## src/rtl/mmio_responder.sv

```systemverilog
// mmio_responder
// Memory-mapped I/O responder on the CPU data-memory port. It decodes a
// 256-byte window at BASE and answers loads and stores there in place of
// the data RAM. It holds the board LED register, the seven-segment display
// register and a prescaled 32-bit timer with compare match and interrupt.
//
// Ports:
//   clk     system clock, all state changes on the rising edge
//   rst     synchronous, active-low reset
//   addr    byte address of the access (addr[1:0] ignored)
//   wdata   store data
//   wren    store strobe, one cycle per store
//   rden    load strobe, one cycle per load
//   hit     combinational window decode (addr[31:8] == BASE[31:8])
//   rdata   registered load data, held until the next accepted read
//   rvalid  one-cycle pulse marking fresh rdata
//   LEDR    LED register
//   PCSEG   seven-segment register
//   irq     registered timer interrupt (match flag AND irq_en)
//
// Register map (word offset within the window):
//   0x00 LED [9:0]   0x04 SEG [23:0]   0x08 COUNT   0x0C COMPARE
//   0x10 CTRL {irq_en, auto_reload, enable}   0x14 STATUS {match}, W1C
module mmio_responder #(
  parameter logic [31:0] BASE     = 32'hFFFF0000,
  parameter int unsigned PRESCALE = 1
) (
  input  logic        clk,
  input  logic        rst,
  input  logic [31:0] addr,
  input  logic [31:0] wdata,
  input  logic        wren,
  input  logic        rden,
  output logic        hit,
  output logic [31:0] rdata,
  output logic        rvalid,
  output logic [9:0]  LEDR,
  output logic [23:0] PCSEG,
  output logic        irq
);

  localparam int unsigned    PW      = (PRESCALE > 1) ? $clog2(PRESCALE) : 1;
  localparam logic [PW-1:0]  PS_LAST = PW'(PRESCALE - 1);

  typedef enum logic [5:0] {
    REG_LED     = 6'h00,
    REG_SEG     = 6'h01,
    REG_COUNT   = 6'h02,
    REG_COMPARE = 6'h03,
    REG_CTRL    = 6'h04,
    REG_STATUS  = 6'h05
  } reg_idx_e;

  logic [31:0]   count_q;
  logic [31:0]   compare_q;
  logic [2:0]    ctrl_q;
  logic          match_q;
  logic [PW-1:0] psc_q;

  logic [5:0]    word;
  logic          wr_acc;
  logic          rd_acc;
  logic          tick;
  logic          match_set;
  logic          status_clr;
  logic          match_d;
  logic [31:0]   count_d;
  logic [PW-1:0] psc_d;
  logic [31:0]   rd_mux;
  logic          unused_addr_bits;

  assign hit              = (addr[31:8] == BASE[31:8]);
  assign word             = addr[7:2];
  assign unused_addr_bits = ^addr[1:0];

  // A store and a load in the same cycle: the store wins, the load is dropped.
  assign wr_acc = hit && wren;
  assign rd_acc = hit && rden && !wren;

  assign tick = ctrl_q[0] && (psc_q == PS_LAST);

  // Prescaler is held at zero while disabled so a re-enable always starts a
  // full period.
  always_comb begin
    psc_d = psc_q + PW'(1);
    if (!ctrl_q[0] || tick) begin
      psc_d = '0;
    end
  end

  // A software COUNT write takes priority over the tick, and suppresses the
  // compare evaluation for that cycle.
  always_comb begin
    count_d   = count_q;
    match_set = 1'b0;
    if (wr_acc && (word == REG_COUNT)) begin
      count_d = wdata;
    end else if (tick) begin
      if (count_q == compare_q) begin
        match_set = 1'b1;
        count_d   = ctrl_q[1] ? '0 : count_q + 32'd1;
      end else begin
        count_d = count_q + 32'd1;
      end
    end
  end

  // Setting beats clearing when a match and a W1C land together.
  assign status_clr = wr_acc && (word == REG_STATUS) && wdata[0];
  assign match_d    = match_set || (match_q && !status_clr);

  always_comb begin
    rd_mux = '0;
    case (word)
      REG_LED:     rd_mux = {22'd0, LEDR};
      REG_SEG:     rd_mux = {8'd0, PCSEG};
      REG_COUNT:   rd_mux = count_q;
      REG_COMPARE: rd_mux = compare_q;
      REG_CTRL:    rd_mux = {29'd0, ctrl_q};
      REG_STATUS:  rd_mux = {31'd0, match_q};
      default:     rd_mux = '0;
    endcase
  end

  always_ff @(posedge clk) begin
    if (!rst) begin
      LEDR      <= '0;
      PCSEG     <= '0;
      count_q   <= '0;
      compare_q <= '1;
      ctrl_q    <= '0;
      match_q   <= 1'b0;
      psc_q     <= '0;
      rdata     <= '0;
      rvalid    <= 1'b0;
      irq       <= 1'b0;
    end else begin
      count_q <= count_d;
      match_q <= match_d;
      psc_q   <= psc_d;
      irq     <= match_q && ctrl_q[2];
      rvalid  <= rd_acc;
      if (rd_acc) begin
        rdata <= rd_mux;
      end
      if (wr_acc) begin
        case (word)
          REG_LED:     LEDR      <= wdata[9:0];
          REG_SEG:     PCSEG     <= wdata[23:0];
          REG_COMPARE: compare_q <= wdata;
          REG_CTRL:    ctrl_q    <= wdata[2:0];
          default:     ;
        endcase
      end
    end
  end

endmodule

```

## config.mk

```make
export PLATFORM = ihp-sg13g2
export DESIGN_NAME = mmio_responder
export DESIGN_NICKNAME = d
export VERILOG_FILES = /design/src/rtl/mmio_responder.sv
export SDC_FILE = /design/constraint.sdc
export NUM_CORES = 1
export LEC_CHECK = 0
export ABC_CLOCK_PERIOD_IN_PS = 1200
export BUFFER_PORTS_ARGS = -buffer_cell sg13g2_buf_2
export CORE_ASPECT_RATIO = 0.75
export CORE_UTILIZATION = 52
export DETAILED_ROUTE_END_ITERATION = 16
export PLACE_DENSITY = 0.88
export SLEW_MARGIN = 0
export SYNTH_ARGS = -nofsm -noshare
export SYNTH_HDL_FRONTEND = slang
export SYNTH_SLANG_ARGS = --single-unit
```

## constraint.sdc

```tcl
create_clock -name clk -period 1.2 [get_ports clk]
set_input_delay 0.06 -clock clk [delete_from_list [all_inputs] [get_ports clk]]
set_output_delay 0.06 -clock clk [all_outputs]
set_load 0.02 [all_outputs]
```

## ihp-sg13g2_excerpts/config.mk

```make
# From ihp-sg13g2/config.mk (excerpt)
# The design's config.mk overrides what is set with ?=.
export DONT_USE_CELLS += \
sg13g2_lgcp_1 \
sg13g2_sighold \
sg13g2_slgcp_1 \
sg13g2_dfrbp_2
export MIN_ROUTING_LAYER    ?= Metal2
export MAX_ROUTING_LAYER    ?= Metal5
```

## ihp-sg13g2_excerpts/tech.lef

```lef
# From ihp-sg13g2/lef/sg13g2_tech.lef (excerpt)
LAYER Metal1
  TYPE ROUTING ;
  DIRECTION HORIZONTAL ;
  PITCH 0.42 ;
  WIDTH 0.16 ;
END Metal1
LAYER Metal2
  TYPE ROUTING ;
  DIRECTION VERTICAL ;
  PITCH 0.48 ;
  WIDTH 0.20 ;
END Metal2
LAYER Metal3
  TYPE ROUTING ;
  DIRECTION HORIZONTAL ;
  PITCH 0.42 ;
  WIDTH 0.20 ;
END Metal3
LAYER Metal4
  TYPE ROUTING ;
  DIRECTION VERTICAL ;
  PITCH 0.48 ;
  WIDTH 0.20 ;
END Metal4
LAYER Metal5
  TYPE ROUTING ;
  DIRECTION HORIZONTAL ;
  PITCH 0.42 ;
  WIDTH 0.20 ;
END Metal5
# From ihp-sg13g2/lef/sg13g2_stdcell.lef (excerpt)
SITE CoreSite
  CLASS CORE ;
  SIZE 0.48 BY 3.78 ;
END CoreSite
```

## ihp-sg13g2_excerpts/setRC.tcl

```tcl
# From ihp-sg13g2/setRC.tcl (excerpt)
# kohm/um and pF/um, for estimates until the routed wires are extracted.
set_layer_rc -layer Metal2 -resistance 2.53519E-03 -capacitance 1.69121E-04
set_layer_rc -layer Metal3 -resistance 1.54329E-03 -capacitance 1.82832E-04
set_layer_rc -layer Metal4 -resistance 6.31424E-04 -capacitance 1.66454E-04
set_layer_rc -layer Metal5 -resistance 6.84051E-04 -capacitance 8.57431E-05
set_wire_rc -signal -resistance 2.07259E-03 -capacitance 1.73072E-04
set_wire_rc -clock -resistance 2.48603E-03 -capacitance 1.44812E-04
```

## ihp-sg13g2_excerpts/cells.lib

```liberty
/* An excerpt, not the whole library; the values are those that the flow read. Cells: for some kinds
   of gate, the type with the most instances after synthesis of the first run. It also covers part
   of the worst setup path after layout of the first run. Delay tables are given for some arcs of
   that path, cut to the rows and columns near its slews and loads. Where several tables fit an
   arc's edges, the slowest sets its delay; tables that set no delay on this path are left out.
   Further tables are examples, with their first few index points only. Everything else is left out.
   */
/* ihp-sg13g2/lib/sg13g2_stdcell_typ_1p20V_25C.lib */
library (sg13g2_stdcell_typ_1p20V_25C) {
  delay_model : table_lookup;
  capacitive_load_unit (1,pf);
  leakage_power_unit : "1pW";
  time_unit : "1ns";
  voltage_unit : "1V";
  nom_temperature : 25;
  nom_voltage : 1.2;
  operating_conditions (sg13g2_stdcell_typ_1p20V_25C) {
    process : 1;
    temperature : 25;
    voltage : 1.2;
  }
  lu_table_template (TIMING_DELAY_7x7ds1) {
    variable_1 : input_net_transition;
    variable_2 : total_output_net_capacitance;
  }
  power_lut_template (passive_POWER_7x1ds1) {
    variable_1 : input_transition_time;
  }
  cell (sg13g2_a21oi_1) {
    area : 9.072;
    cell_leakage_power : 114.477;
    pin (Y) {
      direction : "output";
      function : "!((A1*A2)+B1)";
    }
    pin (A1) {
      direction : "input";
      capacitance : 0.00301392;
      rise_capacitance : 0.00298592;
      fall_capacitance : 0.00304192;
    }
    pin (A2) {
      direction : "input";
      capacitance : 0.00304949;
      rise_capacitance : 0.00309582;
      fall_capacitance : 0.00300316;
    }
    pin (B1) {
      direction : "input";
      capacitance : 0.00287829;
      rise_capacitance : 0.0029488;
      fall_capacitance : 0.00280779;
    }
  }
  cell (sg13g2_and2_1) {
    area : 9.072;
    cell_leakage_power : 137.61;
    pin (X) {
      direction : "output";
      function : "(A*B)";
    }
    pin (A) {
      direction : "input";
      capacitance : 0.00254256;
      rise_capacitance : 0.00254437;
      fall_capacitance : 0.00254074;
    }
    pin (B) {
      direction : "input";
      capacitance : 0.00253612;
      rise_capacitance : 0.0025895;
      fall_capacitance : 0.00248274;
    }
  }
  cell (sg13g2_and4_1) {
    area : 14.5152;
    pin (X) {
      direction : "output";
      function : "(A*B*C*D)";
      timing () {
        related_pin : "B";
        timing_sense : positive_unate;
        timing_type : combinational;
        cell_rise (TIMING_DELAY_7x7ds1) {
          index_1 ("0.0186, 0.0966, 0.174");
          index_2 ("0.001, 0.0234");
          values ( \
            "0.127583, 0.210797", \
            "0.157046, 0.240545", \
            "0.18056, 0.26552" \
          );
        }
      }
    }
    pin (A) {
      direction : "input";
      capacitance : 0.00236977;
      rise_capacitance : 0.0023564;
      fall_capacitance : 0.00238314;
    }
    pin (B) {
      direction : "input";
      capacitance : 0.00249579;
      rise_capacitance : 0.00253026;
      fall_capacitance : 0.00246131;
    }
    pin (C) {
      direction : "input";
      capacitance : 0.00249119;
      rise_capacitance : 0.00253497;
      fall_capacitance : 0.00244741;
    }
    pin (D) {
      direction : "input";
      capacitance : 0.00249915;
      rise_capacitance : 0.00255237;
      fall_capacitance : 0.00244592;
    }
  }
  cell (sg13g2_buf_2) {
    area : 9.072;
    pin (X) {
      direction : "output";
      function : "A";
      timing () {
        related_pin : "A";
        timing_sense : positive_unate;
        timing_type : combinational;
        cell_rise (TIMING_DELAY_7x7ds1) {
          index_1 ("0.0186, 0.0966");
          index_2 ("0.001, 0.0468");
          values ( \
            "0.0560683, 0.126202", \
            "0.0935084, 0.164723" \
          );
        }
      }
    }
    pin (A) {
      direction : "input";
      capacitance : 0.00261926;
      rise_capacitance : 0.002663;
      fall_capacitance : 0.00257552;
    }
  }
  cell (sg13g2_dfrbpq_1) {
    area : 48.9888;
    cell_leakage_power : 510.516;
    pin (Q) {
      direction : "output";
      function : "IQ";
    }
    pin (CLK) {
      direction : "input";
      capacitance : 0.00276968;
      rise_capacitance : 0.00296935;
      fall_capacitance : 0.00253673;
      internal_power () {
        rise_power (passive_POWER_7x1ds1) {
          index_1 ("0.0186, 0.0966, 0.174");
          values ( \
            "0.0110468, 0.0106605, 0.0106869" \
          );
        }
      }
    }
    pin (D) {
      direction : "input";
      capacitance : 0.00141962;
      rise_capacitance : 0.00140953;
      fall_capacitance : 0.00142972;
    }
    pin (RESET_B) {
      direction : "input";
      capacitance : 0.00508666;
      rise_capacitance : 0.00509659;
      fall_capacitance : 0.00507838;
    }
    ff (IQ,IQN) {
      clear : "RESET_B'";
      clocked_on : "CLK";
      next_state : "D";
    }
  }
  cell (sg13g2_dfrbpq_2) {
    area : 50.8032;
    pin (Q) {
      direction : "output";
      function : "IQ";
      timing () {
        related_pin : "CLK";
        timing_sense : non_unate;
        timing_type : rising_edge;
        cell_rise (TIMING_DELAY_7x7ds1) {
          index_1 ("0.0186, 0.0966, 0.174");
          index_2 ("0.001, 0.0468");
          values ( \
            "0.167479, 0.239245", \
            "0.205028, 0.276785", \
            "0.230715, 0.302456" \
          );
        }
      }
    }
    pin (CLK) {
      direction : "input";
      capacitance : 0.00277906;
      rise_capacitance : 0.00297907;
      fall_capacitance : 0.00254571;
    }
    pin (D) {
      direction : "input";
      capacitance : 0.00142328;
      rise_capacitance : 0.00141333;
      fall_capacitance : 0.00143324;
    }
    pin (RESET_B) {
      direction : "input";
      capacitance : 0.00513072;
      rise_capacitance : 0.00514108;
      fall_capacitance : 0.00512209;
    }
    ff (IQ,IQN) {
      clear : "RESET_B'";
      clocked_on : "CLK";
      next_state : "D";
    }
  }
  cell (sg13g2_mux2_1) {
    area : 18.144;
    cell_leakage_power : 246.339;
    pin (X) {
      direction : "output";
      function : "(!S*A0)+(S*A1)";
    }
    pin (A0) {
      direction : "input";
      capacitance : 0.00278055;
      rise_capacitance : 0.00282301;
      fall_capacitance : 0.00273808;
    }
    pin (A1) {
      direction : "input";
      capacitance : 0.00288461;
      rise_capacitance : 0.0029269;
      fall_capacitance : 0.00284232;
    }
    pin (S) {
      direction : "input";
      capacitance : 0.00505031;
      rise_capacitance : 0.00509659;
      fall_capacitance : 0.00500403;
    }
  }
  cell (sg13g2_nand2_1) {
    area : 7.2576;
    cell_leakage_power : 81.2456;
    pin (Y) {
      direction : "output";
      function : "!(A*B)";
      timing () {
        related_pin : "A";
        timing_sense : negative_unate;
        timing_type : combinational;
        cell_fall (TIMING_DELAY_7x7ds1) {
          index_1 ("0.0966, 0.174, 0.3294");
          index_2 ("0.001, 0.0234, 0.039");
          values ( \
            "0.0529312, 0.165599, 0.230177", \
            "0.0657727, 0.201198, 0.27019", \
            "0.083334, 0.257155, 0.338092" \
          );
        }
      }
    }
    pin (A) {
      direction : "input";
      capacitance : 0.00288593;
      rise_capacitance : 0.00292764;
      fall_capacitance : 0.00284422;
    }
    pin (B) {
      direction : "input";
      capacitance : 0.00297812;
      rise_capacitance : 0.00309603;
      fall_capacitance : 0.0028602;
    }
  }
  cell (sg13g2_nor4_2) {
    area : 21.7728;
    pin (Y) {
      direction : "output";
      function : "!(A+B+C+D)";
      timing () {
        related_pin : "C";
        timing_sense : negative_unate;
        timing_type : combinational;
        cell_rise (TIMING_DELAY_7x7ds1) {
          index_1 ("0.174, 0.3294");
          index_2 ("0.001, 0.0468");
          values ( \
            "0.13108, 0.416917", \
            "0.153907, 0.466131" \
          );
        }
      }
    }
    pin (A) {
      direction : "input";
      capacitance : 0.00575888;
      rise_capacitance : 0.00569235;
      fall_capacitance : 0.0058254;
    }
    pin (B) {
      direction : "input";
      capacitance : 0.00571716;
      rise_capacitance : 0.00569981;
      fall_capacitance : 0.0057345;
    }
    pin (C) {
      direction : "input";
      capacitance : 0.00567206;
      rise_capacitance : 0.00570015;
      fall_capacitance : 0.00564397;
    }
    pin (D) {
      direction : "input";
      capacitance : 0.00553397;
      rise_capacitance : 0.00571868;
      fall_capacitance : 0.00534926;
    }
  }
  cell (sg13g2_o21ai_1) {
    area : 9.072;
    pin (Y) {
      direction : "output";
      function : "!((A1+A2)*B1)";
      timing () {
        related_pin : "A1";
        timing_sense : negative_unate;
        timing_type : combinational;
        cell_rise (TIMING_DELAY_7x7ds1) {
          index_1 ("0.0186, 0.0966, 0.174");
          index_2 ("0.001, 0.0234");
          values ( \
            "0.0668415, 0.223627", \
            "0.0953483, 0.256032", \
            "0.113884, 0.283765" \
          );
        }
      }
    }
    pin (A1) {
      direction : "input";
      capacitance : 0.00337155;
      rise_capacitance : 0.00346418;
      fall_capacitance : 0.00327892;
    }
    pin (A2) {
      direction : "input";
      capacitance : 0.0033406;
      rise_capacitance : 0.00352754;
      fall_capacitance : 0.00315366;
    }
    pin (B1) {
      direction : "input";
      capacitance : 0.00320963;
      rise_capacitance : 0.00329962;
      fall_capacitance : 0.00311964;
    }
  }
  cell (sg13g2_xor2_1) {
    area : 14.5152;
    pin (X) {
      direction : "output";
      function : "(A^B)";
      timing () {
        related_pin : "B";
        timing_sense : positive_unate;
        timing_type : combinational;
        when : "!A";
        cell_fall (TIMING_DELAY_7x7ds1) {
          index_1 ("0.0966, 0.174");
          index_2 ("0.001, 0.0234");
          values ( \
            "0.112178, 0.174534", \
            "0.133433, 0.197358" \
          );
        }
      }
    }
    pin (A) {
      direction : "input";
      capacitance : 0.00574527;
      rise_capacitance : 0.00581365;
      fall_capacitance : 0.00567688;
    }
    pin (B) {
      direction : "input";
      capacitance : 0.00513561;
      rise_capacitance : 0.00521677;
      fall_capacitance : 0.00505445;
    }
  }
}
```

Use of the excerpt's cells after synthesis of the first run
{ "synth_cells_by_type": {"columns": ["cell", "n", "total_area_um2"], "rows": [
  ["dfrbpq_1", 137, 6711.5],
  ["nand2_1", 130, 943.5],
  ["mux2_1", 54, 979.8],
  ["a21oi_1", 51, 462.7],
  ["and2_1", 51, 462.7],
  ["buf_2", 30, 272.2],
  ["o21ai_1", 20, 181.4],
  ["xor2_1", 9, 130.6],
  ["nor4_2", 5, 108.9],
  ["and4_1", 5, 72.6],
  ["types not in the excerpt (29)", 382, 4508.2],
  ["all cells", 874, 14833.9]
]} }

Cell delays on the worst setup path of the routed design of the first run
Extracted parasitics: loads include the wires, and delays are computed at the effective capacitance, not at the whole load.
{ "layout_path_start": {"kind": "register -> register", "launch_clock_arrival_ns": 0.3660} }
{ "layout_path_arcs": {"columns": ["cell", "pins", "edges", "wire_delay_in_ns", "input_slew_ns", "load_cap_pF", "cell_delay_ns", "t_out_ns"], "rows": [
  ["dfrbpq_2", "CLK->Q", "rise->rise", 0.0000, 0.0263, 0.0119, 0.1883, 0.5542],
  ["buf_2", "A->X", "rise->rise", 0.0001, 0.0381, 0.0347, 0.1168, 0.6712],
  ["and4_1", "B->X", "rise->rise", 0.0003, 0.0799, 0.0145, 0.2011, 0.8726],
  ["buf_1", "A->X", "rise->rise", 0.0002, 0.0818, 0.0059, 0.0911, 0.9639],
  ["nand4_1", "D->Y", "rise->fall", 0.0001, 0.0351, 0.0131, 0.1845, 1.1484],
  ["nor4_2", "C->Y", "fall->rise", 0.0002, 0.1839, 0.0244, 0.2794, 1.4280],
  ["nand2_1", "A->Y", "rise->fall", 0.0008, 0.2633, 0.0093, 0.1339, 1.5627],
  ["xor2_1", "B->X", "fall->fall", 0.0002, 0.1021, 0.0045, 0.1234, 1.6862],
  ["o21ai_1", "A1->Y", "fall->rise", 0.0000, 0.0596, 0.0033, 0.0984, 1.7847]
]} }
{ "layout_capture": {"t_arrival_ns": 1.7847, "required_time_ns": 1.4312, "setup_slack_ns": -0.3535} }

==> flow_summary.toml, run 1 <==
[global_routing]
first_global_vias = 8424
antenna_found_initial = 0
grt_usage_pct = 12.9
grt_pass1_wl_mm = 61.8
grt_max_degree = 17
grt_overflow = 0

[die]
core_area_um2 = 27900
start_util_pct = 53.1
die_w_um = 230
die-height_um = 181
dieArea_um2 = 41700
taps = 0
io_pins = 137
row_count = 38

[yosys]
ys_seq_area_share_pct = 45.2
synth_top_area_share_pct = 45.2
synthTopCellsByArea = "dfrbpq_1 45%, mux2_1 6.6%, nand2_1 6.4%, nand3_1 5.3%, xnor2_1 4.3%"
avgSynthCellArea_um2 = 17.0
ys_warn_count = 1
syn_inst = 874
synth_ff_type = "dfrbpq_1"
synth-seq-cells = 137
netlist_area_um2 = 14800
synth_cell_types = 39
synth_common_cells = "137 x dfrbpq_1, 130 x nand2_1, 87 x nand3_1"
synthDominantAreaCellType = "dfrbpq_1"
post-synth-top-count-cell = "dfrbpq_1"

[drt]
dr.pass1.iters = 5
drc_errors = 0
drt-total-wl_mm = 41.5
drtAntennaViolNets = 0
drt_iter0_drc = 844
vias = 8547
via_per_inst = 6.16
routedWlPerCell_um = 29.9

[clocking]
root_buffer = "buf_8"
clock_latency_ps = 370
numCtsBuffers = 49
cts.htree.levels = 5
clk_pin_slew_ps = 30
cts_sinks = 137
tritoncts = "done"
clockBufferDepth = 3

[place]
io_buffer_count = 134
hpwlAfterDp_mm = 29.8
place_area_um2 = 18300
place_congestion = 0.545

[final_layout]
nets = 1448
postLayoutCoreUtil_pct = 74.1
area_delta_synth_final_pct = 39.5
drive_gt1_share_pct = 22.4
diodes = 0
stdcell_area_um2 = 20700

[critical_path]
cp-start-kind = "flip-flop"
crit_type = "reg -> reg"
crit_family = "simple AND/OR/NAND/NOR gates"
worstRegToRegCells = 8
path_max_fanout = 7
cp_slowest_cell = "nor4_2"
path_buf_inv = 2
worstPathArrival_ps = 1780
crit_path_end_kind = "flip-flop"
path_depth = 8
path_cells = "buf_2, and4_1, buf_1, nand4_1, nor4_2, nand2_1, xor2_1, o21ai_1"
cp.required_ps = 1430
cp_slowest_stage_delay_ps = 280
r2r_setup_slack_ps = -350

[timing]
tightestPinTransition_ps = 266
slew_violations = 0
fin_crit_ps = 1550
skew_ps = 10.3
drv_fanout = 1
hold_viol = 0
slew_headroom_pct = 89.4
rsz0062_at_grt = "yes"
fmax_mhz = 644
post-route-period-util_pct = 129
finalSetupViolCount = 61
postLayoutSetupSlackWorst_ps = -353

[power]
ir_drop_mv = 37.9
powerDensity_nw_per_um2 = 597
p_leak_nw = 637

[hold_path]
whs_path_depth = 4
hp-class = "in -> reg"

[status]
status = "finished, violations left"
violations = "fanout limit, setup timing"

[flow_run]
cap_violations = 0
layer usage:
| layer | wire, um | global-route usage, % | vias to the layer above |
|---|---|---|---|
| Metal5 | 223 | 0 | - |
| Metal4 | 4290 | 1.67 | 27 |
| Metal3 | 17000 | 19.7 | 583 |
| Metal2 | 19900 | 31.3 | 3867 |
| Metal1 | - | - | 4070 |
worst paths after layout:
path	from	endpoint
hold / removal	wren	match_q$_SDFF_PN0_
setup / recovery	count_q[18]$_SDFFE_PN0P_	count_q[31]$_SDFFE_PN0P_
setup reg to reg	count_q[18]$_SDFFE_PN0P_	count_q[31]$_SDFFE_PN0P_
hold reg to reg	rdata[28]$_SDFFE_PN0P_	rdata[28]$_SDFFE_PN0P_
tightest hold or removal path, stage by stage:
cell and delay, ps:
buf_2 110, nand3_1 70, o21ai_1 90, a21oi_2 80
stage by stage:
step / worst slack, ps / TNS, ps / std cells / hold slack, ps / power [mW]
finish: -353 / -10570 / 1387 / 88.9 / 12.4
global route: -412 / -14410 / 1387 / 62.1 / 12.6
CTS: -248 / -6640 / 1379 / 58.5 / 12.3
detailed placement: -306 / -33490 / 1285 / 267 / 6.59
global placement: -305 / -29260 / 1285 / 261 / 6.57
floorplan: -49.6 / -1080 / 1010 / 159 / 6.38
cells in the final DEF (no fill, tap or decap), types with 20 or more instances in the layout:
cell,count
tiehi,137
nand4_1,53
buf_1,159
nand3_1,87
and2_1,49
buf_8,59
nand3b_1,22
a21oi_1,50
nand2_1,128
xnor2_1,44
dfrbpq_1,132
buf_16,21
buf_2,182
mux2_1,54
dlygate4sd3_1,33
o21ai_1,20
layout make-up:
| class | count | area (um2) |
|---|---|---|
| clock buffers | 49 | 1500 |
| inverters | 8 | 43.5 |
| tie cells | 138 | 1000 |
| fillers | 1130 | 7230 |
| flip-flops and latches | 137 | 6720 |
| clock inverters | 9 | 49.0 |
| multi-input cells | 629 | 7020 |
| repair buffers | 417 | 4360 |
what timing repair did:
| item | CTS | global route |
|---|---|---|
| setup buffers | 4 | 9 |
| setup endpoints to repair | 33 | 84 |
| hold endpoints to repair | 94 | 0 |
| hold buffers | 33 | 0 |
| pin swaps | 35 | 25 |
| resized for setup | 9 | 33 |
report_power, final:
group	total [mW]	switching, mW	internal (mW)
clock network	5.71	1.74	3.97
logic	0.585	0.312	0.273
registers	6.06	0.00676	6.06
registers in the layout (all words and copies together) (netlist names):
register and count:
rvalid 1, rdata 32, ctrl_q 3, irq 1, match_q 1, compare_q 32, count_q 32, LEDR 10
PCSEG 24, psc_q 1
logic make-up (layout without fill, tap and decap cells):
logic type / Yosys count / after routing / share of synthesized area (%)
compound gates: 98 / 98 / 6.49
xor+xnor: 53 / 53 / 5.19
other cells: 2 / 138 / 0.0979
buf+inv: 106 / 483 / 7.97
simple gates: 411 / 411 / 25.6
flops: 137 / 137 / 45.2
mux: 67 / 67 / 9.45
Power figures use the tool's default switching activity.
==> inputs of run 2 (changes only) <==
==> constraint.sdc (replaced) <==
create_clock -name clk -period 1.2 [get_ports clk]
set_input_delay 0.12 -clock clk [delete_from_list [all_inputs] [get_ports clk]]
set_output_delay 0.12 -clock clk [all_outputs]
set_load 0.02 [all_outputs]
==> run 2 against run 1 <==
Compared with the run above:
- the run still ends with fanout limit, setup timing unresolved
- core utilization up 1.2 points
- maximum frequency shrank 5.6%
- worst hold slack got worse by 72 ps
- critical endpoint is now count_q[10]$_SDFFE_PN0P_
- largest power group unchanged
==> flow_summary.toml, run 2 (synthesized netlist as in run 1, its figures left out) <==
[flow_run]
cap_violations = 0

[hold_path]
worst_hold_startpoint = "wdata[6]"
whs_path_depth = 3
hp-class = "in -> reg"
hold_end = "compare_q[6]$_SDFFE_PN1P_"

[critical_path]
r2r_setup_slack_ps = -450
path_cells = "xnor2_1, nand4_1, buf_2, nor4_2, buf_1, nand4_1, o21ai_1, buf_2, nor3_2"
crit_family = "simple AND/OR/NAND/NOR gates"
r2r-end = "count_q[10]$_SDFFE_PN0P_"
crit_path_end_kind = "flip-flop"
cp_slowest_stage_delay_ps = 200
regToRegStartpoint = "compare_q[23]$_SDFFE_PN1P_"
cp.required_ps = 1450
cp_slowest_cell = "nand4_1"
worstRegToRegCells = 9
crit_type = "reg -> reg"
path_max_fanout = 4
worstPathArrival_ps = 1890
path_buf_inv = 3
cp-start-kind = "flip-flop"

[drt]
vias = 8730
drt-total-wl_mm = 43.5
drc_errors = 0
drt_iter0_drc = 827
routedWlPerCell_um = 31.2
dr.pass1.iters = 5
drtAntennaViolNets = 0
via_per_inst = 6.27

[timing]
slew_violations = 0
fin_crit_ps = 1650
finalHoldWorstSlack_ps = 16.9
drv_fanout = 1
slew_headroom_pct = 85.8
tightestPinTransition_ps = 357
hold_viol = 0
rsz0062_at_grt = "yes"
post-route-period-util_pct = 137
fmax_mhz = 608
finalSetupViolCount = 33
skew_ps = 7.95
postLayoutSetupSlackWorst_ps = -446

[power]
p_leak_nw = 633
powerDensity_nw_per_um2 = 590
finalPower_mw = 12.4
ir_drop_mv = 8.89

[global_routing]
grt_usage_pct = 13.8
first_global_vias = 8732
grt_max_degree = 17
antenna_found_initial = 0
grt_overflow = 0
grt_pass1_wl_mm = 66.0

[die]
taps = 0
io_pins = 137
core_area_um2 = 27900
dieArea_um2 = 41700
start_util_pct = 53.1
row_count = 38
die-height_um = 181
die_w_um = 230

[clocking]
numCtsBuffers = 49
clk_pin_slew_ps = 30
root_buffer = "buf_8"
tritoncts = "done"
clockBufferDepth = 3
cts.htree.levels = 5
cts_sinks = 137
clock_latency_ps = 370

[status]
status = "finished, violations left"
violations = "fanout limit, setup timing"

[place]
place_congestion = 0.549
hpwlAfterDp_mm = 29.5
io_buffer_count = 134

[final_layout]
final_common_cell = "buf_2"
diodes = 0
top_regs = "compare_q (32), count_q (32), rdata (32)"
area_delta_synth_final_pct = 41.8
drive_gt1_share_pct = 26.4
nets = 1454
layout_common_cells = "174 x buf_2, 168 x buf_1, 137 x tiehi, 131 x dfrbpq_1, 87 x nand3_1"
[run 2: power by group]
part | switching, mW | internal [mW]
logic | 0.320 | 0.263
registers | 0.00864 | 6.05
clock network | 1.79 | 3.97
[run 2: final cells by class]
| cell class | count | area [um2] |
|---|---|---|
| multi-input cells | 629 | 7220 |
| fillers | 1063 | 6890 |
| flip-flops and latches | 137 | 6720 |
| repair buffers | 423 | 4490 |
| clock buffers | 49 | 1500 |
| tie cells | 138 | 1000 |
| clock inverters | 9 | 49.0 |
| inverters | 8 | 43.5 |
[run 2: worst max path at each step]
stage	startpoint	endpoint	slack, ps	cells past startpoint
detailed placement	addr[18]	PCSEG[21]$_SDFFE_PN0P_	-460	9
CTS	count_q[23]$_SDFFE_PN0P_	count_q[26]$_SDFFE_PN0P_	-360	9
global route	count_q[9]$_SDFFE_PN0P_	count_q[30]$_SDFFE_PN0P_	-480	9
floorplan	addr[10]	PCSEG[23]$_SDFFE_PN0P_	-110	8
finish	compare_q[23]$_SDFFE_PN1P_	count_q[10]$_SDFFE_PN0P_	-450	9
global placement	addr[10]	PCSEG[22]$_SDFFE_PN0P_	-410	9
[run 2: worst reg2reg max path, delay by kind of cell (launching register included)]
kind / cells / stage delay [ps]
and+or+nand+nor: 4 / 650
buffers and inverters: 3 / 420
DFF: 1 / 180
xor gates and xnor gates: 1 / 140
AOI/OAI and AO/OA: 1 / 150
[run 2: metal layers]
metal,global-route usage (%),wire length (um),up-vias
Metal5,0,78,-
Metal4,2.14,4990,17
Metal3,20.8,17900,650
Metal2,33.6,20500,4003
Metal1,-,-,4060
[run 2: repair_timing]
action | in CTS | in global routing
setup endpoints to repair | 53 | 81
endpoints found under the hold margin | 45 | 0
setup buffers | 13 | 12
resized for setup | 22 | 24
hold buffers | 30 | 0
pin swaps | 35 | 31
[run 2: through the flow]
stage	setup slack [ps]	cell area [um2]	setup TNS [ps]	cells	utilization, %
after floorplan	-110	16400	-4330	1010	-
after global placement	-407	18600	-33120	1285	66.5
after detailed placement	-459	18600	-39700	1285	66.5
after CTS	-357	20800	-9680	1384	74.7
after global routing	-482	21000	-14210	1393	75.3
final	-446	21000	-11730	1393	75.3
